This run uses the IHP SG13G2 PDK with a modified .lib file. The gates' delay, capacitance and power values were changed, so the results differ from those of the original IHP SG13G2. The other PDK files (.lef, .gds, wire RC) are unchanged.

`src/rtl/regfile_nx10.sv`:
```
// DEPTH x WIDTH register file: one write port, two read ports, optional output registers.
// Define REGFILE_ZERO_REG_EN to hardwire entry 0 to zero.
module regfile_nx10 #(
  parameter int WIDTH    = 10,
  parameter int DEPTH    = 8,
  parameter int AW       = 3,
  parameter int READ_REG = 0,
  parameter int BYPASS   = 1
) (
  input  logic             CLK,
  input  logic             RST,
  input  logic             we,
  input  logic [AW-1:0]    waddr,
  input  logic [WIDTH-1:0] wdata,
  input  logic [AW-1:0]    raddr_a,
  input  logic [AW-1:0]    raddr_b,
  output logic [WIDTH-1:0] rdata_a,
  output logic [WIDTH-1:0] rdata_b
);

`ifdef REGFILE_ZERO_REG_EN
  localparam int LO = 1;
`else
  localparam int LO = 0;
`endif

  logic [WIDTH-1:0] ent [DEPTH];
  logic             wr_ok;
  logic             fwd_a;
  logic             fwd_b;
  logic [WIDTH-1:0] val_a_d;
  logic [WIDTH-1:0] val_b_d;

  // Qualified write: drops reset cycles, out-of-range and hardwired addresses
  assign wr_ok = we && !RST
              && (int'(waddr) < DEPTH)
              && (int'(waddr) >= LO);

  for (genvar i = 0; i < DEPTH; i++) begin : g_ent
    if (i < LO) begin : g_zero
      assign ent[i] = '0;
    end else begin : g_reg
      logic [WIDTH-1:0] ent_q;
      always_ff @(posedge CLK) begin
        if (RST) begin
          ent_q <= '0;
        end else if (wr_ok && waddr == AW'(i)) begin
          ent_q <= wdata;
        end
      end
      assign ent[i] = ent_q;
    end
  end

  assign fwd_a = (BYPASS != 0) && wr_ok
              && (raddr_a == waddr);
  assign fwd_b = (BYPASS != 0) && wr_ok
              && (raddr_b == waddr);

  always_comb begin
    val_a_d = '0;
    val_b_d = '0;
    for (int i = 0; i < DEPTH; i++) begin
      if (raddr_a == AW'(i)) val_a_d = ent[i];
      if (raddr_b == AW'(i)) val_b_d = ent[i];
    end
    if (fwd_a) val_a_d = wdata;
    if (fwd_b) val_b_d = wdata;
  end

  if (READ_REG != 0) begin : g_rreg
    logic [WIDTH-1:0] rdata_a_q;
    logic [WIDTH-1:0] rdata_b_q;
    always_ff @(posedge CLK) begin
      if (RST) begin
        rdata_a_q <= '0;
        rdata_b_q <= '0;
      end else begin
        rdata_a_q <= val_a_d;
        rdata_b_q <= val_b_d;
      end
    end
    assign rdata_a = rdata_a_q;
    assign rdata_b = rdata_b_q;
  end else begin : g_comb
    assign rdata_a = val_a_d;
    assign rdata_b = val_b_d;
  end

endmodule

```
`config.mk`:
```
export PLATFORM = ihp-sg13g2
export DESIGN_NAME = regfile_nx10
export DESIGN_NICKNAME = d
export VERILOG_FILES = /design/src/rtl/regfile_nx10.sv
export SDC_FILE = /design/constraint.sdc
export NUM_CORES = 1
export LEC_CHECK = 0
export ABC_AREA = 1
export BUFFER_PORTS_ARGS = -buffer_cell sg13g2_buf_4
export CAP_MARGIN = 30
export CORE_ASPECT_RATIO = 0.75
export CORE_UTILIZATION = 55
export DETAILED_ROUTE_END_ITERATION = 7
export LIB_FILES = /design/modified/sg13g2_stdcell_typ_1p20V_25C.lib
export PLACE_DENSITY = 0.75
export SYNTH_ARGS = -nofsm -noshare
export SYNTH_HDL_FRONTEND = slang
export SYNTH_SLANG_ARGS = --single-unit
```
`constraint.sdc`:
```
create_clock -name CLK -period 2.85 [get_ports CLK]
set_clock_uncertainty 0.1 [all_clocks]
set_input_delay 0.57 -clock CLK [delete_from_list [all_inputs] [get_ports CLK]]
set_output_delay 0.57 -clock CLK [all_outputs]
set_load 0.03 [all_outputs]
```
`ihp-sg13g2_excerpts/config.mk`:
```
# Some lines of ihp-sg13g2/config.mk
# A value set with ?= is a default, which the design's own settings replace.
export DONT_USE_CELLS += \
sg13g2_lgcp_1 \
sg13g2_sighold \
sg13g2_slgcp_1 \
sg13g2_dfrbp_2
export MIN_ROUTING_LAYER    ?= Metal2
export MAX_ROUTING_LAYER    ?= Metal5
```
`ihp-sg13g2_excerpts/tech.lef`:
```
# Some lines of ihp-sg13g2/lef/sg13g2_tech.lef
LAYER Metal2
  TYPE ROUTING ;
  DIRECTION VERTICAL ;
  PITCH 0.48 ;
  WIDTH 0.20 ;
END Metal2
LAYER Metal3
  TYPE ROUTING ;
  DIRECTION HORIZONTAL ;
  PITCH 0.42 ;
  WIDTH 0.20 ;
END Metal3
LAYER Metal4
  TYPE ROUTING ;
  DIRECTION VERTICAL ;
  PITCH 0.48 ;
  WIDTH 0.20 ;
END Metal4
LAYER Metal5
  TYPE ROUTING ;
  DIRECTION HORIZONTAL ;
  PITCH 0.42 ;
  WIDTH 0.20 ;
END Metal5
# Some lines of ihp-sg13g2/lef/sg13g2_stdcell.lef
SITE CoreSite
  CLASS CORE ;
  SIZE 0.48 BY 3.78 ;
END CoreSite
```
`ihp-sg13g2_excerpts/setRC.tcl`:
```
# Some lines of ihp-sg13g2/setRC.tcl
# Resistance in kohm and capacitance in pF, per um of wire. Final timing uses extracted values instead.
set_layer_rc -layer Metal2 -resistance 2.53519E-03 -capacitance 1.69121E-04
set_layer_rc -layer Metal3 -resistance 1.54329E-03 -capacitance 1.82832E-04
set_layer_rc -layer Metal4 -resistance 6.31424E-04 -capacitance 1.66454E-04
set_layer_rc -layer Metal5 -resistance 6.84051E-04 -capacitance 8.57431E-05
set_wire_rc -signal -resistance 2.07259E-03 -capacitance 1.73072E-04
set_wire_rc -clock -resistance 2.48603E-03 -capacitance 1.44812E-04
```
`ihp-sg13g2_excerpts/modified/cells.lib`:
```
/* modified .lib: these are not the original PDK's values */
/* Excerpt of the modified library that the flow read. It holds, for a selection of cell families,
   the type with the most total area after synthesis. It also covers part of the worst setup path
   after layout. Some of that path's arcs have their delay table, with only the index points near
   the path's slews and loads. Further tables are examples, with their first few index points only.
   Everything else is left out. */
/* /design/modified/sg13g2_stdcell_typ_1p20V_25C.lib (modified) */
library (sg13g2_stdcell_typ_1p20V_25C) {
  delay_model : table_lookup;
  capacitive_load_unit (1,pf);
  leakage_power_unit : "1pW";
  time_unit : "1ns";
  voltage_unit : "1V";
  input_threshold_pct_fall : 50;
  input_threshold_pct_rise : 50;
  nom_voltage : 1.2;
  output_threshold_pct_fall : 50;
  output_threshold_pct_rise : 50;
  slew_lower_threshold_pct_fall : 20;
  slew_lower_threshold_pct_rise : 20;
  slew_upper_threshold_pct_fall : 80;
  slew_upper_threshold_pct_rise : 80;
  power_lut_template (POWER_7x7ds1) {
    variable_1 : input_transition_time;
    variable_2 : total_output_net_capacitance;
  }
  lu_table_template (TIMING_DELAY_7x7ds1) {
    variable_1 : input_net_transition;
    variable_2 : total_output_net_capacitance;
  }
  power_lut_template (passive_POWER_7x1ds1) {
    variable_1 : input_transition_time;
  }
  cell (sg13g2_a21oi_1) {
    area : 9.072;
    cell_leakage_power : 147.675;
    pin (Y) {
      direction : "output";
      function : "!((A1*A2)+B1)";
      timing () {
        related_pin : "A1";
        timing_sense : negative_unate;
        timing_type : combinational;
        cell_rise (TIMING_DELAY_7x7ds1) {
          index_1 ("0.0186, 0.0966");
          index_2 ("0.001, 0.0234");
          values ( \
            "0.0900676, 0.34311", \
            "0.139484, 0.405431" \
          );
        }
      }
    }
    pin (A1) {
      direction : "input";
      capacitance : 0.00310434;
      rise_capacitance : 0.0030755;
      fall_capacitance : 0.00313318;
    }
    pin (A2) {
      direction : "input";
      capacitance : 0.00314097;
      rise_capacitance : 0.00318869;
      fall_capacitance : 0.00309325;
    }
    pin (B1) {
      direction : "input";
      capacitance : 0.00296464;
      rise_capacitance : 0.00303726;
      fall_capacitance : 0.00289202;
    }
  }
  cell (sg13g2_and2_1) {
    area : 9.072;
    cell_leakage_power : 151.371;
    pin (X) {
      direction : "output";
      function : "(A*B)";
      timing () {
        related_pin : "A";
        timing_sense : positive_unate;
        timing_type : combinational;
        cell_rise (TIMING_DELAY_7x7ds1) {
          index_1 ("0.0186, 0.0966");
          index_2 ("0.001, 0.0234, 0.039");
          values ( \
            "0.0815459, 0.166151, 0.219906", \
            "0.121139, 0.206941, 0.260603" \
          );
        }
      }
    }
    pin (A) {
      direction : "input";
      capacitance : 0.00200862;
      rise_capacitance : 0.00201005;
      fall_capacitance : 0.00200718;
    }
    pin (B) {
      direction : "input";
      capacitance : 0.00200353;
      rise_capacitance : 0.00204571;
      fall_capacitance : 0.00196136;
    }
  }
  cell (sg13g2_buf_1) {
    area : 7.2576;
    cell_leakage_power : 99.2853;
    pin (X) {
      direction : "output";
      function : "A";
    }
    pin (A) {
      direction : "input";
      capacitance : 0.00176544;
      rise_capacitance : 0.00178833;
      fall_capacitance : 0.00174256;
    }
  }
  cell (sg13g2_buf_2) {
    area : 9.072;
    pin (X) {
      direction : "output";
      function : "A";
      timing () {
        related_pin : "A";
        timing_sense : positive_unate;
        timing_type : combinational;
        cell_rise (TIMING_DELAY_7x7ds1) {
          index_1 ("0.0966, 0.174");
          index_2 ("0.001, 0.0468, 0.078");
          values ( \
            "0.178601, 0.314621, 0.39812", \
            "0.22487, 0.363719, 0.447347" \
          );
        }
      }
    }
    pin (A) {
      direction : "input";
      capacitance : 0.00204302;
      rise_capacitance : 0.00207714;
      fall_capacitance : 0.00200891;
    }
  }
  cell (sg13g2_dfrbpq_1) {
    area : 48.9888;
    cell_leakage_power : 515.621;
    pin (Q) {
      direction : "output";
      function : "IQ";
      timing () {
        related_pin : "CLK";
        timing_sense : non_unate;
        timing_type : rising_edge;
        cell_rise (TIMING_DELAY_7x7ds1) {
          index_1 ("0.0186, 0.0966, 0.174");
          index_2 ("0.001, 0.0234, 0.039");
          values ( \
            "0.203206, 0.288023, 0.344334", \
            "0.252048, 0.337613, 0.394074", \
            "0.285418, 0.370825, 0.427272" \
          );
        }
      }
    }
    pin (CLK) {
      direction : "input";
      capacitance : 0.00199417;
      rise_capacitance : 0.00213793;
      fall_capacitance : 0.00182645;
      internal_power () {
        rise_power (passive_POWER_7x1ds1) {
          index_1 ("0.0186, 0.0966");
          values ( \
            "0.00651761, 0.00628969" \
          );
        }
      }
    }
    pin (D) {
      direction : "input";
      capacitance : 0.00102213;
      rise_capacitance : 0.00101486;
      fall_capacitance : 0.0010294;
    }
    pin (RESET_B) {
      direction : "input";
      capacitance : 0.0036624;
      rise_capacitance : 0.00366954;
      fall_capacitance : 0.00365643;
    }
    ff (IQ,IQN) {
      clear : "RESET_B'";
      clocked_on : "CLK";
      next_state : "D";
    }
  }
  cell (sg13g2_inv_1) {
    area : 5.4432;
    cell_leakage_power : 61.1131;
    pin (Y) {
      direction : "output";
      function : "!(A)";
      timing () {
        related_pin : "A";
        timing_sense : negative_unate;
        timing_type : combinational;
        cell_rise (TIMING_DELAY_7x7ds1) {
          index_1 ("0.0186, 0.0966, 0.174");
          index_2 ("0.001, 0.0234, 0.039");
          values ( \
            "0.0326979, 0.134986, 0.203738", \
            "0.0633351, 0.202533, 0.274024", \
            "0.0786403, 0.256038, 0.335867" \
          );
        }
      }
    }
    pin (A) {
      direction : "input";
      capacitance : 0.00212191;
      rise_capacitance : 0.00216021;
      fall_capacitance : 0.00208363;
    }
  }
  cell (sg13g2_nand2_1) {
    area : 7.2576;
    cell_leakage_power : 96.6823;
    pin (Y) {
      direction : "output";
      function : "!(A*B)";
      timing () {
        related_pin : "A";
        timing_sense : negative_unate;
        timing_type : combinational;
        cell_fall (TIMING_DELAY_7x7ds1) {
          index_1 ("0.0186, 0.0966");
          index_2 ("0.001, 0.0234, 0.039");
          values ( \
            "0.041003, 0.168833, 0.255521", \
            "0.0719864, 0.225215, 0.313041" \
          );
        }
      }
      timing () {
        related_pin : "B";
        timing_sense : negative_unate;
        timing_type : combinational;
        cell_rise (TIMING_DELAY_7x7ds1) {
          index_1 ("0.0186, 0.0966, 0.174, 0.3294");
          index_2 ("0.001, 0.0234");
          values ( \
            "0.0360116, 0.122722", \
            "0.0710418, 0.181523", \
            "0.0896755, 0.228616", \
            "0.114311, 0.302397" \
          );
        }
      }
      internal_power () {
        related_pin : "B";
        rise_power (POWER_7x7ds1) {
          index_1 ("0.0186, 0.0966");
          index_2 ("0.001, 0.0234, 0.039");
          values ( \
            "0.00212915, 0.00229019, 0.00226325", \
            "0.00196264, 0.0021416, 0.00214727" \
          );
        }
      }
    }
    pin (A) {
      direction : "input";
      capacitance : 0.00213559;
      rise_capacitance : 0.00216645;
      fall_capacitance : 0.00210472;
    }
    pin (B) {
      direction : "input";
      capacitance : 0.00220381;
      rise_capacitance : 0.00229106;
      fall_capacitance : 0.00211655;
    }
  }
  cell (sg13g2_nor2_1) {
    area : 7.2576;
    cell_leakage_power : 75.4604;
    pin (Y) {
      direction : "output";
      function : "!(A+B)";
      timing () {
        related_pin : "A";
        timing_sense : negative_unate;
        timing_type : combinational;
        cell_fall (TIMING_DELAY_7x7ds1) {
          index_1 ("0.0186, 0.0966, 0.174");
          index_2 ("0.001, 0.0234, 0.039");
          values ( \
            "0.0427499, 0.130321, 0.189137", \
            "0.0874424, 0.20952, 0.272721", \
            "0.113072, 0.269697, 0.343487" \
          );
        }
      }
      internal_power () {
        related_pin : "B";
        rise_power (POWER_7x7ds1) {
          index_1 ("0.0186, 0.0966");
          index_2 ("0.001, 0.0234");
          values ( \
            "0.00201821, 0.00239569", \
            "0.00194284, 0.00216684" \
          );
        }
      }
    }
    pin (A) {
      direction : "input";
      capacitance : 0.00261498;
      rise_capacitance : 0.00259047;
      fall_capacitance : 0.00263949;
    }
    pin (B) {
      direction : "input";
      capacitance : 0.00251039;
      rise_capacitance : 0.00257378;
      fall_capacitance : 0.00244699;
    }
  }
  cell (sg13g2_tiehi) {
    area : 7.2576;
    cell_leakage_power : 82.4539;
    pin (L_HI) {
      direction : "output";
      function : "1";
    }
  }
  cell (sg13g2_xnor2_1) {
    area : 14.5152;
    cell_leakage_power : 222.034;
    pin (Y) {
      direction : "output";
      function : "!(A^B)";
      timing () {
        related_pin : "A";
        timing_sense : non_unate;
        timing_type : combinational;
        cell_rise (TIMING_DELAY_7x7ds1) {
          index_1 ("0.0186, 0.0966");
          index_2 ("0.001, 0.0234, 0.039");
          values ( \
            "0.097913, 0.335547, 0.497425", \
            "0.147488, 0.393449, 0.555982" \
          );
        }
      }
    }
    pin (A) {
      direction : "input";
      capacitance : 0.00556557;
      rise_capacitance : 0.00559843;
      fall_capacitance : 0.00553271;
    }
    pin (B) {
      direction : "input";
      capacitance : 0.00503743;
      rise_capacitance : 0.00505851;
      fall_capacitance : 0.00501634;
    }
  }
}
```
(results with the modified .lib)
* Use of the excerpt's cells after synthesis
** Cells by type
- dfrbpq_1 :: number 80, area 3919.1 um^2
- nand2_1 :: number 181, area 1313.6 um^2
- nor2_1 :: number 148, area 1074.1 um^2
- buf_1 :: number 45, area 326.6 um^2
- buf_2 :: number 30, area 272.2 um^2
- a21oi_1 :: number 20, area 181.4 um^2
- inv_1 :: number 10, area 54.4 um^2
- xnor2_1 :: number 2, area 29.0 um^2
- and2_1 :: number 1, area 9.1 um^2
- tiehi :: number 1, area 7.3 um^2
- other types (13) :: number 302, area 3242.3 um^2
- all cells :: number 820, area 10429.2 um^2

* Worst setup path after layout, arc by arc
Loads are pin plus wire capacitance. Wire resistance can move a delay away from a plain table lookup.
** Start of the path
- Path type :: input to output
- Arrival at the input port :: 0.5700 ns
** Arc by arc
- buf_4 :: pins A to X, edges rise to rise, wire delay to the input 0.0000 ns, input slew 0.0001 ns, fanout 5, load capacitance 0.0446 pF, cell delay 0.1833 ns
- buf_2 :: pins A to X, edges rise to rise, wire delay to the input 0.0020 ns, input slew 0.1118 ns, fanout 6, load capacitance 0.0288 pF, cell delay 0.2702 ns
- buf_2 :: pins A to X, edges rise to rise, wire delay to the input 0.0004 ns, input slew 0.1330 ns, fanout 7, load capacitance 0.0339 pF, cell delay 0.2985 ns
- nand4_1 :: pins D to Y, edges rise to fall, wire delay to the input 0.0011 ns, input slew 0.1530 ns, fanout 1, load capacitance 0.0086 pF, cell delay 0.2507 ns
- nand2_1 :: pins B to Y, edges fall to rise, wire delay to the input 0.0002 ns, input slew 0.1904 ns, fanout 1, load capacitance 0.0032 pF, cell delay 0.1061 ns
- nor2_1 :: pins A to Y, edges rise to fall, wire delay to the input 0.0000 ns, input slew 0.0778 ns, fanout 1, load capacitance 0.0047 pF, cell delay 0.0954 ns
- nand2_1 :: pins B to Y, edges fall to rise, wire delay to the input 0.0000 ns, input slew 0.0611 ns, fanout 1, load capacitance 0.0051 pF, cell delay 0.0731 ns
- nand2_1 :: pins A to Y, edges rise to fall, wire delay to the input 0.0000 ns, input slew 0.0557 ns, fanout 1, load capacitance 0.0048 pF, cell delay 0.0796 ns
- nand2_2 :: pins A to Y, edges fall to rise, wire delay to the input 0.0000 ns, input slew 0.0607 ns, fanout 1, load capacitance 0.0080 pF, cell delay 0.0578 ns
- buf_8 :: pins A to X, edges rise to rise, wire delay to the input 0.0001 ns, input slew 0.0530 ns, fanout 1, load capacitance 0.0362 pF, cell delay 0.1648 ns
** At the end point
- Arrival time :: 2.1543 ns
- Data required time :: 2.1800 ns
- Path slack :: 0.0257 ns

(results with the modified .lib)
==> impl_results.md <==
- Worst Hold End: g_ent[0].g_reg.ent_q[3]$_SDFFE_PP0P_
- RSZ-0062 raised after global routing: yes
- Flop2flop setup slack: 1.77 ns
- Gpl congestion: 0.559
- Cell row count: 31
- DRC violations left: 0
- Die W: 194 um
- Highest Clock Rate: 0.354 GHz
- Final Hold Viols: 0
- Tmin final: 2.82 ns
- Root Buffer: buf_8
- Share of the synthesized area in the top cell type: 0.376
- CTS Buf Count: 17
- Crit start category: input port
- Worst R2R End: g_ent[6].g_reg.ent_q[2]$_SDFFE_PP0P_
- Via count: 6,690
- Post-DP HPWL: 22,900 um
- Yosys cell types: 23
- First-pass DRT Iterations: 5
- Die Area: 29,900 um^2
- Peak supply drop: 3.60 mV
- Area after DPL: 11,800 um^2
- Leakage: 516 nW
- Routed WL per cell: 29.3 um
- Yosys top cell by area: dfrbpq_1
- Skew-Pair Late Insertion Delay: 0.56 ns
- Worst Hold Depth: 3
- Tapcells: 0
- GRT Total Usage: 0.132
- I/O pin count: 42
- Gate count of the mapped netlist: 820
- FF-to-FF Start: g_ent[6].g_reg.ent_q[2]$_SDFFE_PP0P_
- Top flop regs: g_ent.g_reg.ent_q: 80 flops
- Biggest register: g_ent.g_reg.ent_q
- Area contributors post-synth: dfrbpq_1 (38%), nand2_1 (13%), nand4_1 (13%), nor2_1 (10%), nand3_1 (6.2%)
- Reg clk slew, reported paths: 0.06 ns
- Area growth syn-to-layout: 30.2%
- Hold Crit Class: input port to register
- Die H: 154 um
- Wl on Metal2: 12,500 um
- Post-route cell area: 13,600 um^2
- Final setup fails: 0
- Post-layout util: 0.732
- Routed Antenna Nets: 0
- CTS max path bufs: 2
- H-tree Lvls: 4
- Overflow after GRT: 0
- Maxcap violations: 0
- Worst Setup End Kind: output pin
- Most common library cells after synthesis: nand2_1 (181), nor2_1 (148), nand4_1 (120)
- Main synth FF type: dfrbpq_1
- Routed wire length: 29,900 um
- Final Max Tran Viols: 0
- Vias in the first global route: 6,247
- Synthesis Warnings: 1
- Crit path max fanout: 7
- Buffers on Ports: 41
- Number of antenna diodes: 0
- Count leader, synth: nand2_1
- # clock sinks: 80
- Core region area: 18,600 um^2
- Fin nets: 1,045
- Initial Util: 0.562
- Cell Pwr Density: 147 nW/um^2
- Crit Path Category: input port to output pin
- Status: complete, but fails checks
- First-pass GRT wire length: 43,900 um
- Required time of the critical path: 2.18 ns
- Initial antenna violation count: 0
- Fraction of layout cells with a size suffix above 1: 0.203
- CTS tree: done
- Metal3 wire length: 14,900 um
- Period utilization: 0.991
- Syn avg cell area: 12.7 um^2
- Wire length on Metal4: 2200 um
- Slew @ Worst Pin: 0.348 ns
- Hold Buf Count CTS: 0
- Failing checks: max-fanout violations
- Post-Syn Area: 10,400 um^2
- Sequential-to-total area share from yosys stat: 0.376
- #FFs+latches synth: 80
- Top routing layer in use: Metal5
- Largest net degree at the start of global routing: 17
- Reg2reg path depth: 2
- Max-fanout violation count: 1
- CP Data Arrival Time: 2.15 ns
- Vias per cell: 6.55
- Max-Slew Margin vs Limit: 0.861
- Max FFs per register: 80
- Hold path startpoint: wdata[3]
- DRT iter0 DRCs: 650
==> cell type report <==
type                    count  area [um^2]
inverters                  17          132
repair buffers            193         2600
tie cells                  80          581
clock buffers              17          749
fillers                   836         4980
multi-input cells         634         5600
flip-flops and latches     80         3920
==> where the power goes <==
part,switching (W),internal (W)
Sequential,0.0000160,0.000904
Combinational,0.000165,0.0000884
Clock,0.000315,0.000507
==> worst max-delay path by stage <==
stage,end,slack [ns],startpoint
global placement,rdata_a[6],-0.17,raddr_a[0]
finish,rdata_a[2],0.03,raddr_a[2]
global route,rdata_a[2],-0.09,raddr_a[2]
detailed placement,rdata_a[6],-0.25,raddr_a[0]
CTS,rdata_b[8],-0.01,raddr_b[0]
floorplan,rdata_b[0],0.53,waddr[2]
==> metrics by stage <==
stage / setup slack, ns / hold WS [ns] / instances / setup TNS [ns] / power (W)
after CTS: -0.0125 / 0.299 / 1018 / -0.0276 / 0.00196
after global placement: -0.173 / 0.367 / 1000 / -1.29 / 0.00112
after detailed placement: -0.246 / 0.381 / 1000 / -2.36 / 0.00113
final: 0.0257 / 0.326 / 1021 / 0 / 0.00200
after floorplan: 0.528 / 0.318 / 899 / 0 / 0.00105
after global routing: -0.0893 / 0.304 / 1021 / -0.497 / 0.00208
==> logic make-up after synthesis <==
kind of cell,share of synthesized area
buffers and inverters,0.0953
XOR/XNOR,0.00418
other,0.000696
flip-flops,0.376
AO/OA/AOI/OAI,0.0174
AND/OR/NAND/NOR,0.507
==> critical path: stages <==
cell and delay, ns:
buf_4 0.18, buf_2 0.27, buf_2 0.30, nand4_1 0.25
nand2_1 0.11, nor2_1 0.10, nand2_1 0.07, nand2_1 0.08
nand2_2 0.06, buf_8 0.16
==> per-layer routing <==
metal | vias up | track usage
Metal3 | 444 | 0.244
Metal1 | 3179 | -
Metal4 | 39 | 0.00324
Metal5 | - | 0
Metal2 | 3028 | 0.282
==> cell usage in the layout (no fill, tap or decap), types with 20 or more instances in the layout <==
| cell | synthesis | routed |
|---|---|---|
| a21oi_1 | 20 | 20 |
| dfrbpq_1 | 80 | 80 |
| nand4_1 | 120 | 120 |
| nand3_1 | 71 | 71 |
| buf_1 | 45 | 77 |
| buf_2 | 30 | 29 |
| nor3_1 | 52 | 51 |
| nor2_1 | 148 | 145 |
| nand2_1 | 181 | 162 |
| buf_4 | 3 | 30 |
| tiehi | 1 | 80 |
| buf_8 | 10 | 58 |
| nor2_2 | 22 | 25 |
| nand2_2 | 4 | 23 |
==> what timing repair did <==
action | CTS | global route
setup buffers | 1 | 4
setup endpoints to repair | 19 | 20
gates resized for setup | 45 | 104
pin swaps | 5 | 9
Power figures use the tool's default switching activity.
